$ cat src/rtl/uart_arb_pkg.sv
// Shared types for the UART transmit arbiter.
// Holds the FSM state encoding and the default channel-tag base.
package uart_arb_pkg;

  typedef enum logic [2:0] {
    IDLE        = 3'd0,
    SEND_TAG    = 3'd1,
    WAIT_TAG_HI = 3'd2,
    WAIT_TAG_LO = 3'd3,
    SEND_DATA   = 3'd4,
    WAIT_HI     = 3'd5,
    WAIT_LO     = 3'd6
  } arb_state_e;

  localparam logic [7:0] TAG_BASE_DEF = 8'hF0;
  localparam logic [7:0] SBYTE_RST    = 8'hFF;

endpackage

$ cat src/rtl/uart_tx_arbiter_rr_pick.sv
// Round-robin selector: first requester after index 'last'.
// Purely combinational; 'any' flags a non-empty request vector.
module rr_pick #(
  parameter int N = 4,
  parameter int W = $clog2(N)
) (
  input  logic [N-1:0] req,
  input  logic [W-1:0] last,
  output logic [W-1:0] idx,
  output logic         any
);

  logic [W-1:0] k;

  // Scan farthest-first so the nearest requester wins.
  always_comb begin
    idx = '0;
    k   = '0;
    for (int i = N; i >= 1; i--) begin
      k = W'((int'(last) + i) % N);
      if (req[k]) idx = k;
    end
  end

  assign any = |req;

endmodule

$ cat src/rtl/uart_tx_arbiter.sv
// Multi-requester byte arbiter feeding one serial transmitter.
// Optional channel tag before each channel switch: UART_ARB_TAG_EN.
module uart_tx_arbiter
  import uart_arb_pkg::*;
#(
  parameter int         NREQ     = 4,
  parameter logic [7:0] TAG_BASE = TAG_BASE_DEF
) (
  input  logic                    clk,
  input  logic                    reset,
  input  logic [NREQ-1:0]         req_valid,
  input  logic [8*NREQ-1:0]       req_data,
  output logic [NREQ-1:0]         req_ready,
  output logic [7:0]              tx_sbyte,
  output logic                    tx_send,
  input  logic                    tx_busy,
  output logic [$clog2(NREQ)-1:0] grant_id,
  output logic                    active
);

  localparam int W = $clog2(NREQ);

  arb_state_e      state_q, state_d;
  logic [W-1:0]    grant_q, grant_d;
  logic [W-1:0]    last_q, last_d;
  logic [NREQ-1:0] ready_q, ready_d;
  logic [7:0]      sbyte_q, sbyte_d;
  logic [W-1:0]    win;
  logic [7:0]      win_byte;
  logic            any;
`ifdef UART_ARB_TAG_EN
  logic [7:0]      data_q, data_d;
  logic [W-1:0]    tag_id_q, tag_id_d;
  logic            tag_vld_q, tag_vld_d;
`endif

  rr_pick #(.N(NREQ), .W(W)) u_pick (
    .req  (req_valid),
    .last (last_q),
    .idx  (win),
    .any  (any)
  );

  assign win_byte = req_data[{win, 3'b000} +: 8];

  always_comb begin
    state_d = state_q;
    grant_d = grant_q;
    last_d  = last_q;
    ready_d = '0;
    sbyte_d = sbyte_q;
`ifdef UART_ARB_TAG_EN
    data_d    = data_q;
    tag_id_d  = tag_id_q;
    tag_vld_d = tag_vld_q;
`endif
    case (state_q)
      IDLE: if (any) begin
        grant_d = win;
        ready_d = NREQ'(1) << win;
`ifdef UART_ARB_TAG_EN
        data_d = win_byte;
        if (!tag_vld_q || tag_id_q != win) begin
          tag_vld_d = 1'b1;
          tag_id_d  = win;
          sbyte_d   = TAG_BASE + 8'(win);
          state_d   = SEND_TAG;
        end else begin
          sbyte_d = win_byte;
          state_d = SEND_DATA;
        end
`else
        sbyte_d = win_byte;
        state_d = SEND_DATA;
`endif
      end
`ifdef UART_ARB_TAG_EN
      SEND_TAG:    state_d = WAIT_TAG_HI;
      WAIT_TAG_HI: if (tx_busy) state_d = WAIT_TAG_LO;
      WAIT_TAG_LO: if (!tx_busy) begin
        state_d = SEND_DATA;
        sbyte_d = data_q;
      end
`endif
      SEND_DATA: state_d = WAIT_HI;
      WAIT_HI:   if (tx_busy) state_d = WAIT_LO;
      WAIT_LO:   if (!tx_busy) begin
        state_d = IDLE;
        last_d  = grant_q;
      end
      default:   state_d = IDLE;
    endcase
  end

  always_ff @(posedge clk) begin
    if (reset) begin
      state_q <= IDLE;
      grant_q <= '0;
      last_q  <= W'(NREQ - 1);
      ready_q <= '0;
      sbyte_q <= SBYTE_RST;
`ifdef UART_ARB_TAG_EN
      data_q    <= '0;
      tag_id_q  <= '0;
      tag_vld_q <= 1'b0;
`endif
    end else begin
      state_q <= state_d;
      grant_q <= grant_d;
      last_q  <= last_d;
      ready_q <= ready_d;
      sbyte_q <= sbyte_d;
`ifdef UART_ARB_TAG_EN
      data_q    <= data_d;
      tag_id_q  <= tag_id_d;
      tag_vld_q <= tag_vld_d;
`endif
    end
  end

  assign req_ready = ready_q;
  assign tx_sbyte  = sbyte_q;
  assign grant_id  = grant_q;
  assign active    = (state_q != IDLE);
`ifdef UART_ARB_TAG_EN
  assign tx_send = (state_q == SEND_DATA) || (state_q == SEND_TAG);
`else
  assign tx_send = (state_q == SEND_DATA);
`endif

endmodule

$ cat config.mk
export PLATFORM = asap7
export DESIGN_NAME = uart_tx_arbiter
export DESIGN_NICKNAME = d
export VERILOG_FILES = /design/src/rtl/uart_arb_pkg.sv /design/src/rtl/uart_tx_arbiter_rr_pick.sv /design/src/rtl/uart_tx_arbiter.sv
export SDC_FILE = /design/constraint.sdc
export NUM_CORES = 1
export LEC_CHECK = 0
export BUFFER_PORTS_ARGS = -buffer_cell BUFx4_ASAP7_75t_R
export CAP_MARGIN = 5
export CORE_MARGIN = 1.2
export CORE_UTILIZATION = 30
export CORNER = TC
export CTS_CLUSTER_DIAMETER = 40
export DETAILED_ROUTE_END_ITERATION = 12
export SKIP_LAST_GASP = 1
export SYNTH_ARGS = -nofsm -noshare
export SYNTH_HDL_FRONTEND = slang
export SYNTH_SLANG_ARGS = --single-unit
$ cat constraint.sdc
# times in ps, capacitances in fF
create_clock -name clk -period 290 [get_ports clk]
set_input_delay 58 -clock clk [delete_from_list [all_inputs] [get_ports clk]]
set_output_delay 58 -clock clk [all_outputs]
set_load 2 [all_outputs]
==> summary.md, run 1 <==
| Metric | Value |
|---|---|
| Register bit total from synthesis | 19 |
| Measured slew at the worst slew-check pin | between 100 and 150 ps |
| Final setup fails | 0 |
| Clock Path Buffers | 2 |
| Comb power frac | approximately 33% |
| Total gr overflow | 0 |
| Sequential Power Share | a little under half |
| Worst vdd ir | around 1800 uV |
| Area grow syn2layout | 40.70% |
| Placed cells | between 200 and 300 |
| CTS H-tree depth | 1 |
| Initial Utilization | 31.85% |
| Worst r2r path cells | 5 |
| Nets | ~240 |
| Hold-fix buffers, CTS | 0 |
| Distinct cells, synth | 29 |
| Critical path class | flop to flop |
| Routed Antenna Nets | 0 |
| Routed vias/inst | 6.443 |
| Type of the worst min-delay path | input pin to flop |
| Setup ws final | between 9 and 10 ps |
| Largest stage delay, worst path | between 70 and 80 ps |
| Die Ht | between 10 and 15 um |
| ANT cells | 0 |
| Net switching power | around 0.051 mW |
| First-pass GRT wire length | ~710 um |
| Port Buffers | between 50 and 60 |
| Worst hold start | tx_busy |
| Mapped Cells | ~140 |
| Worst-path cell chain | AND2x4 > AO21x1 > AO221x2 > AO32x1 > OA211x2 |
| All-Layer GR Usage | 5.596% |
| Final cell count without fillers | approximately 260 |
| Hold Path End | state_q[1] |
| Syn Area/Cell | 0.1228 um^2 |
| GPL Wtd Cong | approximately 0.54 |
| Critical path data arrival time | 325 ps |
| Final setup TNS | 0 ps |
| Share of layout cells above drive strength 1 | about half |
| HPWL after detailed placement | roughly 370 um |
| Num CTS Buffers | 3 |
| RSZ-0062 raised after global routing | no |
| F_max | about 3.6 GHz |
| Starting DRC count in detailed routing | 54 |
| Skew-Pair Late Insertion Delay | between 40 and 50 ps |
| Power share of the clock group | between 20% and 30% |
| Hold Violations, Final | 0 |
| Vias | approximately 1600 |
| P_int | 0.1355 mW |
| Worst slack at placement | around 15 ps |
| Final Util | between 40% and 50% |
| Ys Warns | 1 |
| Iteration count of the initial detailed-routing pass | 4 |
| FP Rows | 27 |
| Static Leak | approximately 22 nW |
| IO Count | between 50 and 60 |
| Slew HR | roughly two thirds |
| Crit Path Max Fanout | 21 |
| Status | finished, final reports clean |
| Clock-pin slew on the worst setup and hold paths | roughly 31 ps |
| Root buf cell | BUFx2 |
| Register area share after synthesis | about a third |
| Reg-to-reg startpoint | last_q[1] |
| Detailed-route wire length | about 460 um |
| CTS tree | built |
| Core area | 55.11 um^2 |
| Mapped Area | between 15 and 20 um^2 |
| Drt wl/cell | 1.792 um |
| Min Tclk post-route | 280.9 ps |
| Die width | roughly 10 um |
| Pwr dens | roughly 7500 nW/um^2 |
| CP Launch Type | flop |
| Period utilization | 96.85% |
| Crit. End Element | flop |
| Pwr Total | 0.1861 mW |
| Largest net degree at the start of global routing | 22 |
| Max-Cap Viols | 0 |
| Vias in the first global route | ~1500 |
| Worst Hold Path Cells | 2 |
| Drt drc | 0 |
| Worst path slowest cell | DFFHQNx1 |
| Clk_skew | between 3 and 4 ps |
| Post-synthesis net count | between 150 and 200 |
| Switching part of the total | a little over a quarter |
| Setup Buffers After CTS | 0 |
| Critical R2R Capture | tx_sbyte[6] |
| Num Clock Sinks | 19 |
| Die area | a little over 100 um^2 |
| Worst reg-to-reg setup slack | about 9 ps |
| Post-CTS Resized | 0 |
| Critical Path RT | 334 ps |
| Max-slew violations | 0 |
==> power groups by stage <==
stage | clock network [mW] | logic [mW] | registers (mW)
3_3_place_gp | 0 | 0.0621 | 0.0899
5_1_grt | 0.0403 | 0.0651 | 0.0869
2_1_floorplan | 0 | 0.0357 | 0.0902
6_report | 0.0373 | 0.0621 | 0.0867
4_1_cts | 0.0382 | 0.0626 | 0.0867
3_5_place_dp | 0 | 0.0625 | 0.0900
==> worst max-delay path: cells and delay by family (launching register included) <==
kind	cells	cell delay [ps]
simple gates	1	34
flops	1	78
compound gates	4	163
==> registers in the layout, summed over array words and instances (netlist names) <==
signal / count
grant_id: 2
last_q: 2
req_ready: 4
state_q: 3
tx_sbyte: 8
==> metal layers <==
metal  global-route usage, %  wire length, um
M5                     3.708               39
M4                     1.136               33
M6                         0                0
M2                     11.48              167
M7                         0                0
M3                     10.98              217
==> area by class of cell <==
type	instances	area, um^2
fill	292	30.41
multi-input combinational	94	10.21
timing repair buffer	59	5.949
sequential	19	5.540
tap	54	1.575
inverter	25	1.137
clock buffer	4	0.2916
==> worst max path at each step <==
stage | end | cells after the start | slack (ps) | startpoint
3_5_place_dp | tx_sbyte[5] | 6 | 15 | req_valid[3]
6_report | tx_sbyte[6] | 5 | 9 | last_q[1]
4_1_cts | tx_sbyte[6] | 5 | 11 | last_q[1]
5_1_grt | tx_sbyte[6] | 5 | 2 | last_q[1]
2_1_floorplan | tx_sbyte[0] | 6 | 28 | last_q[1]
3_3_place_gp | tx_sbyte[6] | 6 | 16 | req_valid[3]
==> Yosys cell counts <==
library cell   n  share of area [%]
XOR2x2         1               0.91
AO221x1        8                6.6
DFFHQNx1      19                 32
AND2x4         1               0.83
AND2x6         1                1.0
AND4x1         2                1.2
OA21x2         1               0.58
AND2x2        11                5.5
OR3x2          1               0.58
NAND2x1        9                4.5
AO221x2        1               0.91
AO22x1         3                2.2
INVx1         23                5.7
AO32x1         9                6.0
NAND3x1        1               0.91
INVx2          1               0.33
NOR2x1         4                2.0
BUFx4f         1               0.66
AO211x2        1                1.3
AOI21x1        1               0.66
INVx3          1               0.42
BUFx8          1                1.0
BUFx3          1               0.50
AO21x1         6                3.0
OR4x1          2                1.2
OR3x1          9                4.5
BUFx6f         2                1.7
OA211x2       17                 11
AND3x1         5                2.5
==> placed cells by master, fill, tap and decap left out, types with 2 or more instances in the layout <==
cell / count
AND4x1: 2
NOR2x1: 4
AND3x1: 5
BUFx3: 5
OR3x1: 9
AO21x1: 6
BUFx4: 54
AO221x1: 8
OA211x2: 17
AO32x1: 9
BUFx2: 4
AO22x1: 3
OR4x1: 2
INVx1: 23
NAND2x1: 9
AND2x2: 11
DFFHQNx1: 19
==> cell families after synthesis <==
family / count (synthesis) / share of synthesized area [%]
flops: 19 / 31.56
xor+xnor: 1 / 0.9136
simple gates: 46 / 24.58
compound gates: 47 / 32.64
buf+inv: 30 / 10.30
==> metrics by stage <==
step,cell area (um^2),hold WS (ps)
final,24.70,35.66
after global routing,24.70,32.30
after CTS,24.70,34.23
after detailed placement,24.41,71.04
after global placement,24.41,73.26
after floorplan,17.55,61.60
Power figures use the tool's default switching activity.
==> inputs of run 2 (changes only) <==
--- a/config.mk
+++ b/config.mk
@@ -8,10 +8,11 @@
 export BUFFER_PORTS_ARGS = -buffer_cell BUFx4_ASAP7_75t_R
 export CAP_MARGIN = 5
 export CORE_MARGIN = 1.2
-export CORE_UTILIZATION = 30
+export CORE_UTILIZATION = 49
 export CORNER = TC
 export CTS_CLUSTER_DIAMETER = 40
 export DETAILED_ROUTE_END_ITERATION = 12
+export PLACE_DENSITY = 0.8
 export SKIP_LAST_GASP = 1
 export SYNTH_ARGS = -nofsm -noshare
 export SYNTH_HDL_FRONTEND = slang
==> constraint.sdc (replaced) <==
# times in ps, capacitances in fF
create_clock -name clk -period 290 [get_ports clk]
set_input_delay 58 -clock clk [delete_from_list [all_inputs] [get_ports clk]]
set_output_delay 58 -clock clk [all_outputs]
set_load 10 [all_outputs]
==> summary.md, run 2 (synthesis gave the netlist of run 1 again) <==
| Metric | Value |
|---|---|
| Static Leak | 22.49 nW (+0.69%) |
| Setup Buffers After CTS | 0 (unchanged) |
| Pwr dens | 8812 nW/um^2 (+17%) |
| Critical path class | flop to flop |
| CTS tree | built |
| Detailed-route wire length | 428 um (-6.3%) |
| Num CTS Buffers | 3 (unchanged) |
| Placed instance area | 24.06 um^2 (-1.4%) |
| Clk_skew | 3.335 ps (-0.05424 ps) |
| Nets | 241 (unchanged) |
| Num Clock Sinks | 19 (unchanged) |
| Port Buffers | 54 (unchanged) |
| Final Util | 72.68% (+28 points) |
| CP Launch Type | flop |
| Critical path data arrival time | 325 ps (about the same) |
| Vias | 1614 (-1.8%) |
| GPL Wtd Cong | 0.4934 (-8.9%) |
| ANT cells | 0 (unchanged) |
| Routed Antenna Nets | 0 (unchanged) |
| Min Tclk post-route | 279.7 ps (-1.172 ps) |
| Hold-fix buffers, CTS | 0 (unchanged) |
| Skew-Pair Late Insertion Delay | 46 ps (about the same) |
| Drt wl/cell | 1.761 um (-1.7%) |
| Critical Path RT | 335 ps (about the same) |
| RSZ-0062 raised after global routing | no |
| Period utilization | 96.44% (-0.40 points) |
| Vias in the first global route | 1525 (-1.5%) |
| Total gr overflow | 0 (unchanged) |
| Max FFs per register | 8 (unchanged) |
| Share of layout cells above drive strength 1 | 49.75% (unchanged) |
| All-Layer GR Usage | 7.595% (+2.0 points) |
| Clock-pin slew on the worst setup and hold paths | 33 ps (+2 ps) |
| Crit. End Element | flop |
| Filler Cells Inserted | 197 (-33%) |
| Starting DRC count in detailed routing | 15 (-72%) |
| Drt drc | 0 (unchanged) |
| First-pass GRT wire length | 676 um (-5.3%) |
| Crit Path Max Fanout | 17 (-19%) |
| Core area | 33.68 um^2 (-39%) |
| Measured slew at the worst slew-check pin | 107.0 ps (+3.946 ps) |
| Status | finished, final reports clean |
| F_max | 3.576 GHz (+0.42%) |
| Slew HR | 66.57% (-1.2 points) |
| Commonest non-fill, non-tap cell in the layout | BUFx4 |
| Routed vias/inst | 6.642 (+3.1%) |
| Final setup TNS | 0 ps (unchanged) |
| Die width | 8.385 um (-17%) |
| Die Ht | 8.385 um (-17%) |
| Finished Cell Area | 24.48 um^2 (-0.89%) |
| Max-Cap Viols | 0 (unchanged) |
| Largest net degree at the start of global routing | 18 (-18%) |
| Hold Violations, Final | 0 (unchanged) |
| Initial Utilization | 52.12% (+20 points) |
| Max-slew violations | 0 (unchanged) |
| CTS H-tree depth | 1 (unchanged) |
| Worst vdd ir | 3032 uV (+65%) |
| FP Rows | 21 (-22%) |
| Iteration count of the initial detailed-routing pass | 4 (unchanged) |
| Most frequent cells in the layout | BUFx4, INVx1, DFFHQNx1 |
| Area grow syn2layout | 39.45% |
| HPWL after detailed placement | 348.9 um (-5.0%) |
| Type of the worst min-delay path | input pin to flop |
| Root buf cell | BUFx2 |
| IO Count | 55 (unchanged) |
| Die area | 70.31 um^2 (-30%) |
| Post-CTS Resized | 0 (unchanged) |
| Clock Path Buffers | 2 (unchanged) |
| Final setup fails | 0 (unchanged) |
==> run 2: cell count changes in the layout (fill, tap and decap cells not counted) <==
cell / previous run / this run
BUFx2: 4 / 3
BUFx10: 0 / 1
==> run 2: final cells by class <==
cell class / count / area (um^2) / area share, %
sequential: 19 / 5.540 / 22.63
inverter: 25 / 1.137 / 4.646
tap: 42 / 1.225 / 5.003
clock buffer: 4 / 0.4228 / 1.727
multi-input combinational: 94 / 10.21 / 41.69
timing repair buffer: 59 / 5.949 / 24.30
==> run 2: stage by stage <==
stage / total power, mW / setup WS, ps / hold WS, ps / std cells
3_5_place_dp: 0.1697 / 13.75 / 71.36 / 239
5_1_grt: 0.2214 / 3.690 / 34.12 / 243
2_1_floorplan: 0.1429 / 27.90 / 61.60 / 143
6_report: 0.2157 / 10.32 / 35.87 / 243
3_3_place_gp: 0.1690 / 15.70 / 69.80 / 239
4_1_cts: 0.2163 / 10.05 / 34.52 / 243
==> run 2: critical path, stage by stage, from the launching register on <==
cell and delay, ps:
DFFHQNx1 83, AND2x4 36, AO21x1 26, AO221x2 55, AO221x1 38, OA211x2 38
==> run 2: report_power, final <==
group	internal, mW	switching (mW)
Clock	0.0251	0.0243
Combinational	0.0375	0.0422
Sequential	0.0846	0.00200
==> run 2: worst paths after layout <==
kind,startpoint,endpoint,slack (ps),cells after the start
max,last_q[1],tx_sbyte[5],10,5
min,tx_busy,state_q[1],36,2
max reg2reg,last_q[1],tx_sbyte[5],10,5
min reg2reg,grant_id[0],last_q[0],69,2
==> run 2: metal layers <==
layer	vias up	wire length, um	global-route usage, %
M2	807	158	17.03
M6	0	0	0
M4	33	46	1.789
M1	642	-	-
M7	-	0	0
M5	0	35	4.605
M3	132	188	14.08
==> inputs of run 3 (changes only) <==
--- a/config.mk
+++ b/config.mk
@@ -7,6 +7,7 @@
 export LEC_CHECK = 0
 export BUFFER_PORTS_ARGS = -buffer_cell BUFx4_ASAP7_75t_R
 export CAP_MARGIN = 5
+export CORE_ASPECT_RATIO = 0.9
 export CORE_MARGIN = 1.2
 export CORE_UTILIZATION = 49
 export CORNER = TC
==> summary.md, run 3 (synthesis gave the netlist of run 1 again) <==
| Metric | Value |
|---|---|
| ANT cells | 0 (unchanged) |
| Drt drc | 0 (unchanged) |
| Smallest hold slack | 34.78 ps (-1.087 ps) |
| First-pass GRT wire length | 672 um (-0.59%) |
| Worst r2r path cells | 5 (unchanged) |
| Drt wl/cell | 1.759 um (-0.11%) |
| Critical Path RT | 333 ps (-2 ps) |
| Max FFs per register | 8 (unchanged) |
| Die area | 70.35 um^2 (about the same) |
| FP Rows | 20 (-4.8%) |
| Starting DRC count in detailed routing | 31 (+16) |
| Routed vias/inst | 6.564 (-1.2%) |
| Period utilization | 96.38% (about the same) |
| Critical path data arrival time | 323 ps (-2 ps) |
| Root buf cell | BUFx2 |
| Critical R2R Capture | tx_sbyte[0] |
| Clock Path Buffers | 2 (unchanged) |
| F_max | 3.578 GHz (about the same) |
| Setup Buffers After CTS | 0 (unchanged) |
| Clock-pin slew on the worst setup and hold paths | 37 ps (+4 ps) |
| Final setup TNS | 0 ps (unchanged) |
| Comb power frac | 36.9% (about the same) |
| Max-Cap Viols | 0 (unchanged) |
| RSZ-0062 raised after global routing | no |
| Nets | 241 (unchanged) |
| Total gr overflow | 0 (unchanged) |
| Die width | 8.709 um (+3.9%) |
| Crit. End Element | flop |
| Placed cells | 237 (-0.84%) |
| All-Layer GR Usage | 7.172% (-0.42 points) |
| Crit Path Max Fanout | 17 (unchanged) |
| Min Tclk post-route | 279.5 ps (-0.1862 ps) |
| Vias | 1582 (-2.0%) |
| Pwr dens | 8838 nW/um^2 (+0.29%) |
| Core area | 33.83 um^2 (+0.43%) |
| Worst Hold Path Cells | 2 (unchanged) |
| Routed length on M3 | 190 um (+1.1%) |
| Hold Violations, Final | 0 (unchanged) |
| Sequential Power Share | 40.1% (about the same) |
| Measured slew at the worst slew-check pin | 95.36 ps (-11.61 ps) |
| Iteration count of the initial detailed-routing pass | 3 (-1) |
| DR top layer | M5 |
| Net switching power | 0.06882 mW (+0.47%) |
| Share of layout cells above drive strength 1 | 50.25% (+0.50 points) |
| Num CTS Buffers | 3 (unchanged) |
| Skew-Pair Late Insertion Delay | 47 ps (about the same) |
| Area grow syn2layout | 39.21% |
| Final setup fails | 0 (unchanged) |
| Pwr Total | 0.2160 mW (+0.11%) |
| Final cell count without fillers | 241 (-0.82%) |
| Static Leak | 22.54 nW (+0.21%) |
| M2 WL | 164 um (+3.8%) |
| Commonest non-fill, non-tap cell in the layout | BUFx4 |
| Routed Antenna Nets | 0 (unchanged) |
| Reg-to-reg startpoint | last_q[1] |
| CP Launch Type | flop |
| Most frequent cells in the layout | BUFx4, INVx1, DFFHQNx1 |
| M4 routed WL | 39 um (-15%) |
| Initial Utilization | 51.89% (-0.22 points) |
| Status | finished, final reports clean |
| Hold Path End | state_q[1] |
| Max-slew violations | 0 (unchanged) |
| Hold-fix buffers, CTS | 0 (unchanged) |
| Critical path class | flop to flop |
| Switching part of the total | 31.87% (+0.11 points) |
| P_int | 0.1471 mW (about the same) |
| Num Clock Sinks | 19 (unchanged) |
| Vias in the first global route | 1509 (-1.0%) |
| CTS tree | built |
| CTS H-tree depth | 1 (unchanged) |
| Port Buffers | 54 (unchanged) |
| Detailed-route wire length | 424 um (-0.93%) |
| Slew HR | 70.20% (+3.6 points) |
| GPL Wtd Cong | 0.5033 (+2.0%) |
| Die Ht | 8.078 um (-3.7%) |
| Clk_skew | 5.434 ps (+2.099 ps) |
| Worst vdd ir | 3360 uV (+11%) |
| IO Count | 55 (unchanged) |
| Type of the worst min-delay path | input pin to flop |
| Power share of the clock group | 23.0% (about the same) |
| Worst reg-to-reg setup slack | 11 ps (about the same) |
| HPWL after detailed placement | 357.3 um (+2.4%) |
| Largest net degree at the start of global routing | 18 (unchanged) |
| Post-CTS Resized | 0 (unchanged) |
| Worst hold start | tx_busy |
-- run 3: cell types whose count changed in the layout (fill, tap and decap cells not counted) --
cell / previous run / this run
DFFHQNx1: 19 / 18
DFFHQNx2: 0 / 1
-- run 3: cell type report --
type,count,area [um^2]
Inverter,25,1.137
Timing Repair Buffer,59,5.949
Tap cell,40,1.166
Multi-Input combinational cell,94,10.21
Clock buffer,4,0.4228
Fill cell,189,9.390
Sequential cell,19,5.555
-- run 3: per-layer routing --
metal / GRT usage (%) / up-vias
M1: - / 642
M2: 16.60 / 782
M3: 13.39 / 125
M4: 1.622 / 33
M5: 3.483 / 0
M6: 0 / 0
M7: 0 / -
-- run 3: critical path, cell delays in order, from the launching register on --
cell and delay [ps]:
DFFHQNx2 85, AND2x4 33, AO21x1 26, AO221x2 54, AO221x1 38, OA211x2 38
-- run 3: how the worst max path moves through the flow --
stage | from | to | slack (ps) | cells past startpoint
finish | last_q[1] | tx_sbyte[0] | 11 | 5
global route | state_q[1] | active | 3 | 3
CTS | last_q[1] | tx_sbyte[0] | 7 | 5
detailed placement | req_valid[3] | tx_sbyte[2] | 13 | 6
global placement | last_q[1] | tx_sbyte[7] | 17 | 5
floorplan | last_q[1] | tx_sbyte[0] | 28 | 6
-- run 3: power groups by stage --
stage	clock (mW)	sequential (mW)	combinational [mW]
CTS	0.0494	0.0867	0.0797
global placement	0	0.0900	0.0789
floorplan	0	0.0902	0.0527
detailed placement	0	0.0901	0.0796
global route	0.0520	0.0869	0.0824
finish	0.0497	0.0867	0.0796
-- run 3: through the flow --
step | instance area, um^2 | utilization (%) | setup WS [ps]
2_1_floorplan | 17.55 | - | 27.90
3_3_place_gp | 24.00 | 70.95 | 16.92
3_5_place_dp | 24.00 | 70.95 | 13.22
4_1_cts | 24.42 | 72.20 | 7.416
5_1_grt | 24.44 | 72.24 | 3.479
6_report | 24.44 | 72.24 | 10.50
